## config.mk

```make
export PLATFORM = asap7
export DESIGN_NAME = axi_lite_arbiter
export DESIGN_NICKNAME = d
export VERILOG_FILES = /design/src/rtl/axi_lite_arbiter.sv
export SDC_FILE = /design/constraint.sdc
export NUM_CORES = 1
export LEC_CHECK = 0
export ABC_AREA = 0
export BUFFER_PORTS_ARGS = -buffer_cell BUFx4_ASAP7_75t_R
export CORE_AREA = 1.5 1.5 14.2 14.4
export CORNER = BC
export DETAILED_ROUTE_END_ITERATION = 10
export DIE_AREA = 0 0 15.7 15.9
export MAX_ROUTING_LAYER = M5
export PLACE_DENSITY = 0.72
export SLEW_MARGIN = 10
export SYNTH_ARGS = -nofsm -noshare
export SYNTH_HDL_FRONTEND = slang
export SYNTH_SLANG_ARGS = --single-unit
```

## constraint.sdc

```tcl
# times in ps, capacitances in fF
create_clock -name aclk -period 159 [get_ports aclk]
set_clock_uncertainty 10 [all_clocks]
set_input_delay 15.9 -clock aclk [delete_from_list [all_inputs] [get_ports aclk]]
set_output_delay 15.9 -clock aclk [all_outputs]
set_load 2 [all_outputs]
```

## src/rtl/axi_lite_arbiter.sv

```systemverilog
// Two-requester AXI-lite arbiter sharing one downstream slave; read and write paths are arbitrated independently.
// Define AXI_LITE_ARB_FIXED_PRIO_EN for fixed m0 priority instead of round-robin.
module axi_lite_arbiter #(
   parameter int ADDR_W = 32,
   parameter int DATA_W = 32
) (
   input  logic                aclk,
   input  logic                aresetn,
   input  logic [ADDR_W-1:0]   m0_axi_awaddr,
   input  logic [2:0]          m0_axi_awprot,
   input  logic                m0_axi_awvalid,
   output logic                m0_axi_awready,
   input  logic [DATA_W-1:0]   m0_axi_wdata,
   input  logic [DATA_W/8-1:0] m0_axi_wstrb,
   input  logic                m0_axi_wvalid,
   output logic                m0_axi_wready,
   output logic [1:0]          m0_axi_bresp,
   output logic                m0_axi_bvalid,
   input  logic                m0_axi_bready,
   input  logic [ADDR_W-1:0]   m0_axi_araddr,
   input  logic [2:0]          m0_axi_arprot,
   input  logic                m0_axi_arvalid,
   output logic                m0_axi_arready,
   output logic [DATA_W-1:0]   m0_axi_rdata,
   output logic [1:0]          m0_axi_rresp,
   output logic                m0_axi_rvalid,
   input  logic                m0_axi_rready,
   input  logic [ADDR_W-1:0]   m1_axi_awaddr,
   input  logic [2:0]          m1_axi_awprot,
   input  logic                m1_axi_awvalid,
   output logic                m1_axi_awready,
   input  logic [DATA_W-1:0]   m1_axi_wdata,
   input  logic [DATA_W/8-1:0] m1_axi_wstrb,
   input  logic                m1_axi_wvalid,
   output logic                m1_axi_wready,
   output logic [1:0]          m1_axi_bresp,
   output logic                m1_axi_bvalid,
   input  logic                m1_axi_bready,
   input  logic [ADDR_W-1:0]   m1_axi_araddr,
   input  logic [2:0]          m1_axi_arprot,
   input  logic                m1_axi_arvalid,
   output logic                m1_axi_arready,
   output logic [DATA_W-1:0]   m1_axi_rdata,
   output logic [1:0]          m1_axi_rresp,
   output logic                m1_axi_rvalid,
   input  logic                m1_axi_rready,
   output logic [ADDR_W-1:0]   s_axi_awaddr,
   output logic [2:0]          s_axi_awprot,
   output logic                s_axi_awvalid,
   input  logic                s_axi_awready,
   output logic [DATA_W-1:0]   s_axi_wdata,
   output logic [DATA_W/8-1:0] s_axi_wstrb,
   output logic                s_axi_wvalid,
   input  logic                s_axi_wready,
   input  logic [1:0]          s_axi_bresp,
   input  logic                s_axi_bvalid,
   output logic                s_axi_bready,
   output logic [ADDR_W-1:0]   s_axi_araddr,
   output logic [2:0]          s_axi_arprot,
   output logic                s_axi_arvalid,
   input  logic                s_axi_arready,
   input  logic [DATA_W-1:0]   s_axi_rdata,
   input  logic [1:0]          s_axi_rresp,
   input  logic                s_axi_rvalid,
   output logic                s_axi_rready
);

   typedef enum logic [1:0] {R_IDLE, R_ADDR, R_DATA} r_state_t;
   typedef enum logic [1:0] {W_IDLE, W_REQ, W_RESP} w_state_t;

   r_state_t r_state, r_state_next;
   w_state_t w_state, w_state_next;
   logic     r_gnt, r_gnt_next, r_pick;
   logic     w_gnt, w_gnt_next, w_pick;
   logic     aw_done, aw_done_next, w_done, w_done_next;
   logic     gnt_arvalid, gnt_awvalid, gnt_wvalid, aw_hs, w_hs;

   // Response payloads go to both requesters; only the grantee ever sees valid.
   assign m0_axi_rdata = s_axi_rdata;
   assign m1_axi_rdata = s_axi_rdata;
   assign m0_axi_rresp = s_axi_rresp;
   assign m1_axi_rresp = s_axi_rresp;
   assign m0_axi_bresp = s_axi_bresp;
   assign m1_axi_bresp = s_axi_bresp;

   assign s_axi_araddr = r_gnt ? m1_axi_araddr : m0_axi_araddr;
   assign s_axi_arprot = r_gnt ? m1_axi_arprot : m0_axi_arprot;
   assign s_axi_awaddr = w_gnt ? m1_axi_awaddr : m0_axi_awaddr;
   assign s_axi_awprot = w_gnt ? m1_axi_awprot : m0_axi_awprot;
   assign s_axi_wdata  = w_gnt ? m1_axi_wdata  : m0_axi_wdata;
   assign s_axi_wstrb  = w_gnt ? m1_axi_wstrb  : m0_axi_wstrb;
   assign gnt_arvalid  = r_gnt ? m1_axi_arvalid : m0_axi_arvalid;
   assign gnt_awvalid  = w_gnt ? m1_axi_awvalid : m0_axi_awvalid;
   assign gnt_wvalid   = w_gnt ? m1_axi_wvalid  : m0_axi_wvalid;

`ifdef AXI_LITE_ARB_FIXED_PRIO_EN
   assign r_pick = ~m0_axi_arvalid;
   assign w_pick = ~m0_axi_awvalid;
`else
   logic r_last, w_last;

   // Last-grant bits move only when a transaction fully completes, so an abandoned one never skews fairness.
   always_ff @(posedge aclk) begin
      if (!aresetn) begin
         r_last <= 1'b1;
         w_last <= 1'b1;
      end else begin
         if (r_state == R_DATA && s_axi_rvalid && s_axi_rready)
            r_last <= r_gnt;
         if (w_state == W_RESP && s_axi_bvalid && s_axi_bready)
            w_last <= w_gnt;
      end
   end

   assign r_pick = (m0_axi_arvalid && m1_axi_arvalid) ? ~r_last : ~m0_axi_arvalid;
   assign w_pick = (m0_axi_awvalid && m1_axi_awvalid) ? ~w_last : ~m0_axi_awvalid;
`endif

   always_ff @(posedge aclk) begin
      if (!aresetn) begin
         r_state <= R_IDLE;
         r_gnt   <= 1'b0;
         w_state <= W_IDLE;
         w_gnt   <= 1'b0;
         aw_done <= 1'b0;
         w_done  <= 1'b0;
      end else begin
         r_state <= r_state_next;
         r_gnt   <= r_gnt_next;
         w_state <= w_state_next;
         w_gnt   <= w_gnt_next;
         aw_done <= aw_done_next;
         w_done  <= w_done_next;
      end
   end

   always_comb begin
      r_state_next   = r_state;
      r_gnt_next     = r_gnt;
      s_axi_arvalid  = 1'b0;
      s_axi_rready   = 1'b0;
      m0_axi_arready = 1'b0;
      m1_axi_arready = 1'b0;
      m0_axi_rvalid  = 1'b0;
      m1_axi_rvalid  = 1'b0;
      case (r_state)
         R_IDLE: begin
            if (m0_axi_arvalid || m1_axi_arvalid) begin
               r_gnt_next   = r_pick;
               r_state_next = R_ADDR;
            end
         end
         R_ADDR: begin
            s_axi_arvalid  = gnt_arvalid;
            m0_axi_arready = ~r_gnt & s_axi_arready;
            m1_axi_arready = r_gnt & s_axi_arready;
            if (gnt_arvalid && s_axi_arready)
               r_state_next = R_DATA;
         end
         R_DATA: begin
            m0_axi_rvalid = ~r_gnt & s_axi_rvalid;
            m1_axi_rvalid = r_gnt & s_axi_rvalid;
            s_axi_rready  = r_gnt ? m1_axi_rready : m0_axi_rready;
            if (s_axi_rvalid && s_axi_rready)
               r_state_next = R_IDLE;
         end
         default: r_state_next = R_IDLE;
      endcase
   end

   // AW and W are forwarded together; each done flag masks its channel once it has handshaken.
   always_comb begin
      w_state_next   = w_state;
      w_gnt_next     = w_gnt;
      aw_done_next   = aw_done;
      w_done_next    = w_done;
      aw_hs          = 1'b0;
      w_hs           = 1'b0;
      s_axi_awvalid  = 1'b0;
      s_axi_wvalid   = 1'b0;
      s_axi_bready   = 1'b0;
      m0_axi_awready = 1'b0;
      m1_axi_awready = 1'b0;
      m0_axi_wready  = 1'b0;
      m1_axi_wready  = 1'b0;
      m0_axi_bvalid  = 1'b0;
      m1_axi_bvalid  = 1'b0;
      case (w_state)
         W_IDLE: begin
            if (m0_axi_awvalid || m1_axi_awvalid) begin
               w_gnt_next   = w_pick;
               w_state_next = W_REQ;
            end
         end
         W_REQ: begin
            s_axi_awvalid  = gnt_awvalid & ~aw_done;
            s_axi_wvalid   = gnt_wvalid & ~w_done;
            m0_axi_awready = ~w_gnt & ~aw_done & s_axi_awready;
            m1_axi_awready = w_gnt & ~aw_done & s_axi_awready;
            m0_axi_wready  = ~w_gnt & ~w_done & s_axi_wready;
            m1_axi_wready  = w_gnt & ~w_done & s_axi_wready;
            aw_hs          = gnt_awvalid & ~aw_done & s_axi_awready;
            w_hs           = gnt_wvalid & ~w_done & s_axi_wready;
            aw_done_next   = aw_done | aw_hs;
            w_done_next    = w_done | w_hs;
            if (aw_done_next && w_done_next)
               w_state_next = W_RESP;
         end
         W_RESP: begin
            m0_axi_bvalid = ~w_gnt & s_axi_bvalid;
            m1_axi_bvalid = w_gnt & s_axi_bvalid;
            s_axi_bready  = w_gnt ? m1_axi_bready : m0_axi_bready;
            if (s_axi_bvalid && s_axi_bready) begin
               aw_done_next = 1'b0;
               w_done_next  = 1'b0;
               w_state_next = W_IDLE;
            end
         end
         default: w_state_next = W_IDLE;
      endcase
   end

endmodule

```

=== After elaboration in Yosys (flattened, before gate mapping) ===
Cells that the tools add are included.

* Equality and inequality tests: 10
* Bitwise gates (word level): 28
* Muxes and demuxes: 39
* Reduce and logical (&&, ||, !) cells: 20

{| class="wikitable"
|+ Operators with widths
! kind !! number
|-
| $mux 32 || 3
|-
| $mux 1 || 23
|-
| $and 1x1->1 || 18
|-
| $mux 2 || 6
|-
| $pmux 2 s3 || 2
|-
| $logic_and 1x1->1 || 10
|-
| $ne 2x2->1 const B || 4
|-
| $not 1->1 || 8
|-
| $mux 3 || 2
|-
| $reduce_and 2->1 || 3
|-
| $reduce_and 3->1 || 2
|-
| $eq 2x1->1 const B || 2
|-
| $eq 2x2->1 const B || 2
|-
| $logic_not 2->1 || 2
|-
| $mux 4 || 1
|-
| $ne 2x1->1 const B || 2
|-
| $pmux 1 s2 || 2
|-
| $logic_or 1x1->1 || 2
|-
| $or 1x1->1 || 2
|-
| $reduce_bool 2->1 || 1
|}

* Input bits: 265
* Logic and storage cells: 105
* Flip-flop bits (word level): 10

=== Logic depth before layout (Yosys ltp) ===
Gate-level depths: netlist of the first run.

* Depth in word-level cells: 7
* Gate-level depth with buffers: 5
* Depth with buffers taken out: 5

=== Worst setup path before layout of the first run ===
Ideal clock, no wire load.

* Kind: register to register
* From: reg w_gnt
* To: reg aw_done
* Setup slack: -2.6 ps
* Path buffers: 0
* Cell stages (with the launch flop): 6
* Data required time: 133.8 ps
* Arrival time: 136.4 ps
* Period minus slack after synthesis: 161.6 ps
* Path through: DFFHQNx1 AND2x2 AO21x1 NAND2x1 AND2x2 OA211x2

* Word-level cells in the longest chain between the ends: 5
* Elaborated cells on any way between the ends: 9
* Those cells by class: 1 x eq/ne; 3 x mux; 3 x bitwise; 2 x reduce/logical

{| class="wikitable"
|+ Ends and longest elaborated chain
! element !! RTL line !! text
|-
| start: declaration || 74 || <nowiki>logic w_gnt, w_gnt_next, w_pick;</nowiki>
|-
| start signal: assignment || 131 || <nowiki>w_gnt <= w_gnt_next;</nowiki>
|-
| $mux 1 || 93 || <nowiki>assign gnt_awvalid = w_gnt ? m1_axi_awvalid : m0_axi_awvalid;</nowiki>
|-
| $and 1x1->1 (2 in series) || 202 || <nowiki>aw_hs = gnt_awvalid & ~aw_done & s_axi_awready;</nowiki>
|-
| $or 1x1->1 || 204 || <nowiki>aw_done_next = aw_done | aw_hs;</nowiki>
|-
| $pmux 1 s2 || 188 || <nowiki>case (w_state)</nowiki>
|-
| end signal: assignment || 132 || <nowiki>aw_done <= aw_done_next;</nowiki>
|-
| end: declaration || 75 || <nowiki>logic aw_done, aw_done_next, w_done, w_done_next;</nowiki>
|}

Parallel ways exist; a longest one is shown, timed or not.
A chain may end at the register's enable or synchronous reset.

=== Worst setup path after layout of the first run ===
* From: reg w_gnt
* To: out s_axi_awaddr[8]

* Word-level cells in the longest chain between the ends: 1

{| class="wikitable"
|+ Ends and longest elaborated chain
! element !! RTL line !! text
|-
| $mux 32 || 88 || <nowiki>assign s_axi_awaddr = w_gnt ? m1_axi_awaddr : m0_axi_awaddr;</nowiki>
|-
| end: declaration || 47 || <nowiki>output logic [ADDR_W-1:0] s_axi_awaddr,</nowiki>
|}

No other way between the ends.

==> results of run 1 <==
## layer usage
layer | GRT usage (%) | share of wire (%)
M2 | 17.44 | 33
M3 | 14.73 | 36
M4 | 9.388 | 23
M5 | 3.212 | 8.6
M6 | - | 0
M7 | - | 0
## synth_stat cells, drive strengths merged
cell	n	area share, %
AND3	9	2.2
AO21	116	29
AO32	2	0.67
OA21	4	1.2
NOR2	2	0.50
DFFHQN	10	8.3
AND4	5	1.5
INV	11	1.4
AOI21	4	1.3
BUF	98	20
OA211	5	1.7
AND2	122	30
AO221	1	0.42
NAND2	4	1.0
## final timing paths
kind	endpoint	depth (start not counted)	slack [ps]
worst max-delay path	s_axi_awaddr[8]	5	-44
worst min-delay path	r_last$_SDFFE_PN1P_	3	3
worst max register to register	w_state[1]$_SDFFE_PN0P_	6	-18
worst min register to register	w_last$_SDFFE_PN1P_	2	40
## registers in the layout, indices dropped and copies added (netlist names)
register  count
r_state       2
w_state       2
aw_done       1
r_gnt         1
r_last        1
w_done        1
w_gnt         1
w_last        1
## cell families (layout without fill, tap and decap cells)
group	Yosys count	after routing	share of synthesized area, %
DFF	10	10	8.319
and+or+nand+nor	142	142	35.65
AOI/OAI and AO/OA	132	132	34.19
buffers and inverters	109	405	21.84
## cell type report
cell class | instances | area, µm²
Clock buffer | 4 | 0.4228
Fill cell | 794 | 82.97
Inverter | 11 | 0.6707
Multi-Input combinational cell | 274 | 27.73
Sequential cell | 10 | 2.945
Tap cell | 94 | 2.741
Timing Repair Buffer | 390 | 42.87
## where the power goes
group | switching [mW] | internal, mW | leakage [nW] | total [mW]
combinational | 0.294 | 0.605 | 62.4 | 0.899
sequential | 0.00663 | 0.105 | 1.63 | 0.111
clock | 0.0353 | 0.0600 | 0.315 | 0.0953
total | 0.336 | 0.770 | 64.3 | 1.11
## repair_timing
item / 4_1_cts / 5_1_grt
pin swaps: 34 / 31
hold buffers: 2 / 0
resized for setup: 123 / 52
endpoints found under the setup margin: 125 / 128
endpoints found under the hold margin: 4 / 0
gates cloned: 6 / 2
setup buffers: 15 / 1
## worst max-delay path: cells and delay by family, from the launching register on
family                 cells  cell delay [ps]
flip-flops                 1               46
AO/OA/AOI/OAI              1               21
buffers and inverters      4               64
==> flow_summary.json, run 1 <==
{
  "die_x_um": 15.70,
  "drc": 0,
  "ant_nets": 0,
  "max_freq_mhz": 4923,
  "max-vdd-ir-drop_uv": 4047,
  "finalMaxSlewViolations": 0,
  "m4_length_um": 458,
  "fin_crit_sh_pct": 127.8,
  "fin_cells": 783,
  "finalHoldWorstSlack_ps": 2.534,
  "postSynthCellCount": 393,
  "status": "finished, violations left",
  "grt_pass1_wl_mm": 2.753,
  "detailed_place_hpwl_mm": 1.694,
  "syn_avg_cell_area_um2": 0.08919,
  "rows": 47,
  "drt-pass1-iter-count": 4,
  "portBuffers": 349,
  "crit_arrival_ps": 177,
  "cts_tree": "done",
  "dr.first_iter.drc_count": 77,
  "synth_warnings": 1,
  "crit_chain": "BUFx12f -> INVx8 -> BUFx12f -> AO21x1 -> BUFx4",
  "hold_class": "input pin to flop",
  "path_common_cell": "BUFx12f",
  "post_dp_cell_area_um2": 68.18,
  "die_h_um": 15.90,
  "tightest_slew_ps": 34.51,
  "ctsRootBufferMaster": "BUFx4",
  "first_global_vias": 4622,
  "gr-total-overflow": 0,
  "layout_common_cells": "BUFx4 (295), AO21x1 (114), AND2x2 (71)",
  "setup_viol": 126,
  "critical_path_class": "flop to primary output",
  "rsz0062_at_grt": "true",
  "initial_core_util_pct": 21.86,
  "clk_pin_slew_ps": 12,
  "ys_types": 16,
  "violations": "setup timing",
  "slowest_stage": "DFFHQNx2",
  "clock_path_buffers": 2,
  "wl_m3_um": 724,
  "cts_inserted_buffers": 3,
  "fin_nets": 955,
  "final_area_um2": 77.38,
  "grt_max_degree": 26,
  "ioPinCount": 458,
  "placed_cells": 755,
  "diodes": 0,
  "power_density_nw_per_um2": 14290,
  "syn_to_final_growth_pct": 120.8,
  "grt_use_total_pct": 11.69,
  "gp_congestion": 0.7051,
  "setup_tns_ps": -4510,
  "cts_sinks": 10,
  "slew_headroom_pct": 89.21,
  "critPathRequiredTime_ps": 133,
  "synth_nets": 658,
  "routedWlPerCell_um": 2.591,
  "vias": 4759,
  "core_um2": 160.4,
  "finalHoldViolations": 0,
  "ys_seq_elements": 10,
  "layout_commonest_cell": "BUFx4",
  "slowest_delay_ps": 46,
  "setup_ws_ps": -44.12,
  "min_period_ps": 203.1,
  "leakage_nw": 64.31,
  "wl_mm": 2.029,
  "drive_gt1_share_pct": 77.94,
  "crit_start": "w_gnt$_SDFFE_PN0P_",
  "maxCapViolCount": 0,
  "synth_sequential_area_ratio_pct": 8.319,
  "cts_max_level": 1,
  "hold_path_startpoint": "m1_axi_rready",
  "synth_area_um2": 35.05,
  "crit_path_end_kind": "primary output",
  "crit_fanout": 25,
  "worst_setup_path_start_kind": "flop",
  "power_mw": 1.106,
  "avgViaCountPerCell": 6.078,
  "utilization_pct": 48.25,
  "dpl_worst_slack_ps": -15.72,
  "insertion_delay_ps": 36,
  "die-area_um2": 249.6,
  "wirelength_m2_um": 672,
  "rr_startpoint": "w_gnt$_SDFFE_PN0P_"
}
(Power assumes the default switching activity.)
==> inputs of run 2 (changes only) <==
--- a/config.mk
+++ b/config.mk
@@ -13,6 +13,7 @@
 export DIE_AREA = 0 0 15.7 15.9
 export MAX_ROUTING_LAYER = M5
 export PLACE_DENSITY = 0.72
+export SKIP_LAST_GASP = 1
 export SLEW_MARGIN = 10
 export SYNTH_ARGS = -nofsm -noshare
 export SYNTH_HDL_FRONTEND = slang
==> flow_summary.json, run 2 (same netlist as run 1, synthesis figures left out) <==
{
  "clock_path_buffers": 2,
  "max_freq_mhz": 4912,
  "insertion_delay_ps": 36,
  "cts_inserted_buffers": 3,
  "tightest_slew_ps": 34.43,
  "path_delay_family": "buffers and inverters",
  "cts_tree": "done",
  "die-area_um2": 249.6,
  "path_common_cell": "BUFx12f",
  "dr.first_iter.drc_count": 90,
  "first_global_vias": 4614,
  "ant_nets": 0,
  "die_x_um": 15.70,
  "layout_commonest_cell": "BUFx4",
  "crit_chain": "BUFx12f -> INVx8 -> BUFx12f -> AO21x1 -> BUFx4",
  "drive_gt1_share_pct": 77.65,
  "worst_setup_path_start_kind": "flop",
  "power_density_nw_per_um2": 14290,
  "utilization_pct": 48.01,
  "grt_max_degree": 26,
  "portBuffers": 349,
  "fin_nets": 955,
  "critical_path_class": "flop to primary output",
  "detailed_place_hpwl_mm": 1.694,
  "rsz0062_at_grt": "true",
  "crit_start": "w_gnt$_SDFFE_PN0P_",
  "post_dp_cell_area_um2": 68.18,
  "crit_path_end_kind": "primary output",
  "r2r_end": "w_state[1]$_SDFFE_PN0P_",
  "cts_max_level": 1,
  "finalHoldViolations": 0,
  "wl_mm": 2.027,
  "seqCellArea_um2": 2.945,
  "slowest_delay_ps": 46,
  "crit_fanout": 25,
  "routedWlPerCell_um": 2.589,
  "die_h_um": 15.90,
  "cp_num_buf_inv": 4,
  "maxCapViolCount": 0,
  "slew_headroom_pct": 89.24,
  "grt_use_total_pct": 11.68,
  "core_um2": 160.4,
  "drc": 0,
  "violations": "setup timing",
  "slowest_stage": "DFFHQNx2",
  "r2r_cells": 6,
  "final_area_um2": 76.98,
  "hold_class": "input pin to flop",
  "max-vdd-ir-drop_uv": 4036,
  "rows": 47,
  "multiInputGateArea_um2": 27.61,
  "critPathRequiredTime_ps": 133,
  "syn_to_final_growth_pct": 119.6,
  "finalHoldWorstSlack_ps": 2.546,
  "initial_core_util_pct": 21.86,
  "status": "finished, violations left",
  "rrSetupSlack_ps": -17,
  "layout_common_cells": "BUFx4 (309), AO21x1 (114), AND2x2 (72)",
  "vias": 4762,
  "reg_top3": "r_state: 2 flops, w_state: 2 flops",
  "min_period_ps": 203.6,
  "clk_pin_slew_ps": 12,
  "n_fill_cell": 790,
  "fin_crit_sh_pct": 128.0,
  "ctsRootBufferMaster": "BUFx4",
  "finalMaxSlewViolations": 0,
  "power_mw": 1.100,
  "dpl_worst_slack_ps": -15.72,
  "gr-total-overflow": 0,
  "ioPinCount": 458,
  "setup_tns_ps": -4589,
  "setup_ws_ps": -44.58,
  "setup_viol": 127,
  "placed_cells": 755,
  "leakage_nw": 63.90,
  "critical_path_depth": 5,
  "diodes": 0,
  "critPathCapture": "s_axi_awaddr[8]",
  "avgViaCountPerCell": 6.082,
  "fin_cells": 783,
  "crit_arrival_ps": 178,
  "gp_congestion": 0.7051,
  "grt_pass1_wl_mm": 2.750,
  "drt-pass1-iter-count": 4,
  "cts_sinks": 10,
  "rr_startpoint": "w_gnt$_SDFFE_PN0P_"
}
-- run 2: report_power, final --
group,switching (mW),internal [mW],total (mW)
sequential,0.00657,0.105,0.111
combinational,0.291,0.603,0.894
clock,0.0351,0.0600,0.0951
-- run 2: tightest hold or removal path: cells and delay by family --
family,cells,cell delay [ps]
compound gates,2,28
buf+inv,1,16
-- run 2: layout make-up --
class	instances	share of cell area, %
Tap cell	94	3.561
Sequential cell	10	3.826
Timing Repair Buffer	390	55.34
Clock buffer	4	0.5492
Inverter	11	0.8523
Multi-Input combinational cell	274	35.87
-- run 2: layer usage --
metal | global-route usage, % | vias up | wire, µm
M2 | 17.43 | 2209 | 666
M7 | - | - | 0
M6 | - | 0 | 0
M1 | - | 1823 | -
M4 | 9.372 | 246 | 462
M5 | 3.212 | 0 | 172
M3 | 14.72 | 484 | 726
-- run 2: worst min path at each step --
stage	start	end	slack, ps	depth (start not counted)
CTS	m1_axi_rready	r_last$_SDFFE_PN1P_	2	3
finish	m1_axi_rready	r_last$_SDFFE_PN1P_	3	3
detailed placement	s_axi_bresp[0]	m0_axi_bresp[0]	22	0
global placement	s_axi_bresp[0]	m0_axi_bresp[0]	22	0
global route	m1_axi_rready	r_last$_SDFFE_PN1P_	3	3
floorplan	aresetn	r_gnt$_SDFFE_PN0P_	6	1
-- run 2: repair_timing --
item / in CTS / in global routing
gates resized for setup: 114 / 43
cloned: 6 / 2
setup buffers: 15 / 1
hold buffers: 2 / 0
pin swaps: 31 / 34
hold endpoints to repair: 4 / 0
endpoints found under the setup margin: 125 / 128
==> inputs of run 3 (changes only) <==
--- a/config.mk
+++ b/config.mk
@@ -5,14 +5,13 @@
 export SDC_FILE = /design/constraint.sdc
 export NUM_CORES = 1
 export LEC_CHECK = 0
-export ABC_AREA = 0
 export BUFFER_PORTS_ARGS = -buffer_cell BUFx4_ASAP7_75t_R
-export CORE_AREA = 1.5 1.5 14.2 14.4
+export CORE_AREA = 1.5 1.5 14.3 14.5
 export CORNER = BC
 export DETAILED_ROUTE_END_ITERATION = 10
-export DIE_AREA = 0 0 15.7 15.9
+export DIE_AREA = 0 0 15.8 16
 export MAX_ROUTING_LAYER = M5
-export PLACE_DENSITY = 0.72
+export PLACE_DENSITY = 0.69
 export SKIP_LAST_GASP = 1
 export SLEW_MARGIN = 10
 export SYNTH_ARGS = -nofsm -noshare
==> constraint.sdc (replaced) <==
# times in ps, capacitances in fF
create_clock -name aclk -period 200 [get_ports aclk]
set_clock_uncertainty 10 [all_clocks]
set_input_delay 20 -clock aclk [delete_from_list [all_inputs] [get_ports aclk]]
set_output_delay 20 -clock aclk [all_outputs]
set_load 2 [all_outputs]
==> flow_summary.json, run 3 (same netlist as run 1, synthesis figures left out) <==
{
  "status": "finished, violations left",
  "violations": "setup timing",
  "wl_mm": 2.032,
  "hold_path_startpoint": "m0_axi_awvalid",
  "worst_setup_path_start_kind": "flop",
  "core_um2": 161.7,
  "finalHoldViolations": 0,
  "insertion_delay_ps": 36,
  "whs_path_depth": 3,
  "ctsRootBufferMaster": "BUFx4",
  "hold_end": "w_gnt$_SDFFE_PN0P_",
  "die_h_um": 16,
  "fin_cells": 767,
  "detailed_place_hpwl_mm": 1.766,
  "die-area_um2": 252.8,
  "reg_top3": "r_state: 2 flops, w_state: 2 flops",
  "leakage_nw": 56.76,
  "power_density_nw_per_um2": 11410,
  "fin_nets": 939,
  "min_period_ps": 207.8,
  "layout_common_cells": "BUFx4 (339), AO21x1 (115), AND2x2 (96)",
  "ioPinCount": 458,
  "m4_length_um": 445,
  "placed_cells": 747,
  "r2r_cells": 7,
  "max_freq_mhz": 4812,
  "r2r_end": "w_state[1]$_SDFFE_PN0P_",
  "die_x_um": 15.80,
  "avgViaCountPerCell": 6.185,
  "clock_path_buffers": 2,
  "cts_sinks": 10,
  "maxCapViolCount": 0,
  "drive_gt1_share_pct": 76.52,
  "syn_to_final_growth_pct": 106.3,
  "portBuffers": 349,
  "rr_startpoint": "w_gnt$_SDFFE_PN0P_",
  "multiInputGateArea_um2": 26.07,
  "first_global_vias": 4742,
  "gr-total-overflow": 0,
  "utilization_pct": 44.71,
  "rrSetupSlack_ps": 15,
  "critPathRequiredTime_ps": 170,
  "power_uw": 824.6,
  "drt-pass1-iter-count": 4,
  "diodes": 0,
  "crit_fanout": 19,
  "routedWlPerCell_um": 2.649,
  "max-vdd-ir-drop_uv": 3097,
  "drc": 0,
  "dr.first_iter.drc_count": 108,
  "hold_class": "input pin to flop",
  "ant_nets": 0,
  "seqCellArea_um2": 2.931,
  "grt_pass1_wl_mm": 2.794,
  "setup_tns_ps": -488.0,
  "crit_path_end_kind": "primary output",
  "clk_pin_slew_ps": 12,
  "crit_arrival_ps": 178,
  "wirelength_m2_um": 654,
  "wl_m3_um": 750,
  "initial_core_util_pct": 21.67,
  "n_fill_cell": 833,
  "critical_path_class": "flop to primary output",
  "setup_viol": 107,
  "cts_max_level": 1,
  "slew_headroom_pct": 83.66,
  "gp_congestion": 0.6886,
  "grt_use_total_pct": 11.56,
  "vias": 4744,
  "fin_crit_sh_pct": 103.9,
  "finalMaxSlewViolations": 0,
  "rsz0062_at_grt": "true",
  "layout_commonest_cell": "BUFx4",
  "setup_ws_ps": -7.803,
  "cts_inserted_buffers": 3,
  "grt_max_degree": 37,
  "tightest_slew_ps": 52.30,
  "rows": 47,
  "cts_tree": "done"
}
## run 3: cell count changes in the layout (fill, tap and decap cells not counted), sizes merged
cell  before  now
BUF      394  378
## run 3: how the worst max path moves through the flow
stage	startpoint	end	slack [ps]	cells after the start
after floorplan	w_gnt$_SDFFE_PN0P_	s_axi_awaddr[11]	38	4
after global placement	w_gnt$_SDFFE_PN0P_	aw_done$_SDFFE_PN0P_	26	6
after detailed placement	w_gnt$_SDFFE_PN0P_	s_axi_awaddr[11]	25	5
after CTS	w_gnt$_SDFFE_PN0P_	s_axi_wdata[3]	-8	5
after global routing	w_gnt$_SDFFE_PN0P_	s_axi_awaddr[26]	-13	5
final	w_gnt$_SDFFE_PN0P_	s_axi_wdata[3]	-8	5
## run 3: worst max-delay path, stage by stage (launching register included)
cell and delay [ps]:
DFFHQNx1 45, BUFx6f 22, BUFx6f 19, AND2x2 18, AO21x1 15, BUFx4 20
## run 3: routing by layer
metal / share of wire (%) / global-route usage (%)
M4: 22 / 8.826
M3: 37 / 14.85
M7: 0 / -
M2: 32 / 16.73
M5: 9.0 / 4.071
M6: 0 / -
## run 3: stage by stage
| stage | instance area [µm²] | hold slack (ps) | worst slack (ps) |
|---|---|---|---|
| after global placement | 67.27 | 30.07 | 25.70 |
| after CTS | 71.43 | 1.446 | -7.663 |
| after floorplan | 35.05 | 10.23 | 37.53 |
| after detailed placement | 67.27 | 30.07 | 24.67 |
| final | 72.30 | 1.166 | -7.803 |
| after global routing | 72.30 | 1.167 | -12.69 |
## run 3: final cells by class
class / count / share of cell area, %
Tap cell: 94 / 3.791
Sequential cell: 10 / 4.053
Clock buffer: 4 / 0.5848
Multi-Input combinational cell: 274 / 36.06
Timing Repair Buffer: 374 / 54.75
Inverter: 11 / 0.7663
## run 3: power breakdown
part	switching, mW	total, mW	internal [mW]
Combinational	0.214	0.657	0.444
Sequential	0.00886	0.0917	0.0828
Clock	0.0279	0.0756	0.0477
Total	0.250	0.825	0.574
## run 3: what timing repair did
item,4_1_cts,5_1_grt
hold endpoints to repair,4,0
resized for setup,56,17
endpoints found under the setup margin,111,118
setup buffers,9,0
pin swaps,11,22
gates cloned,4,2
hold buffers,1,0
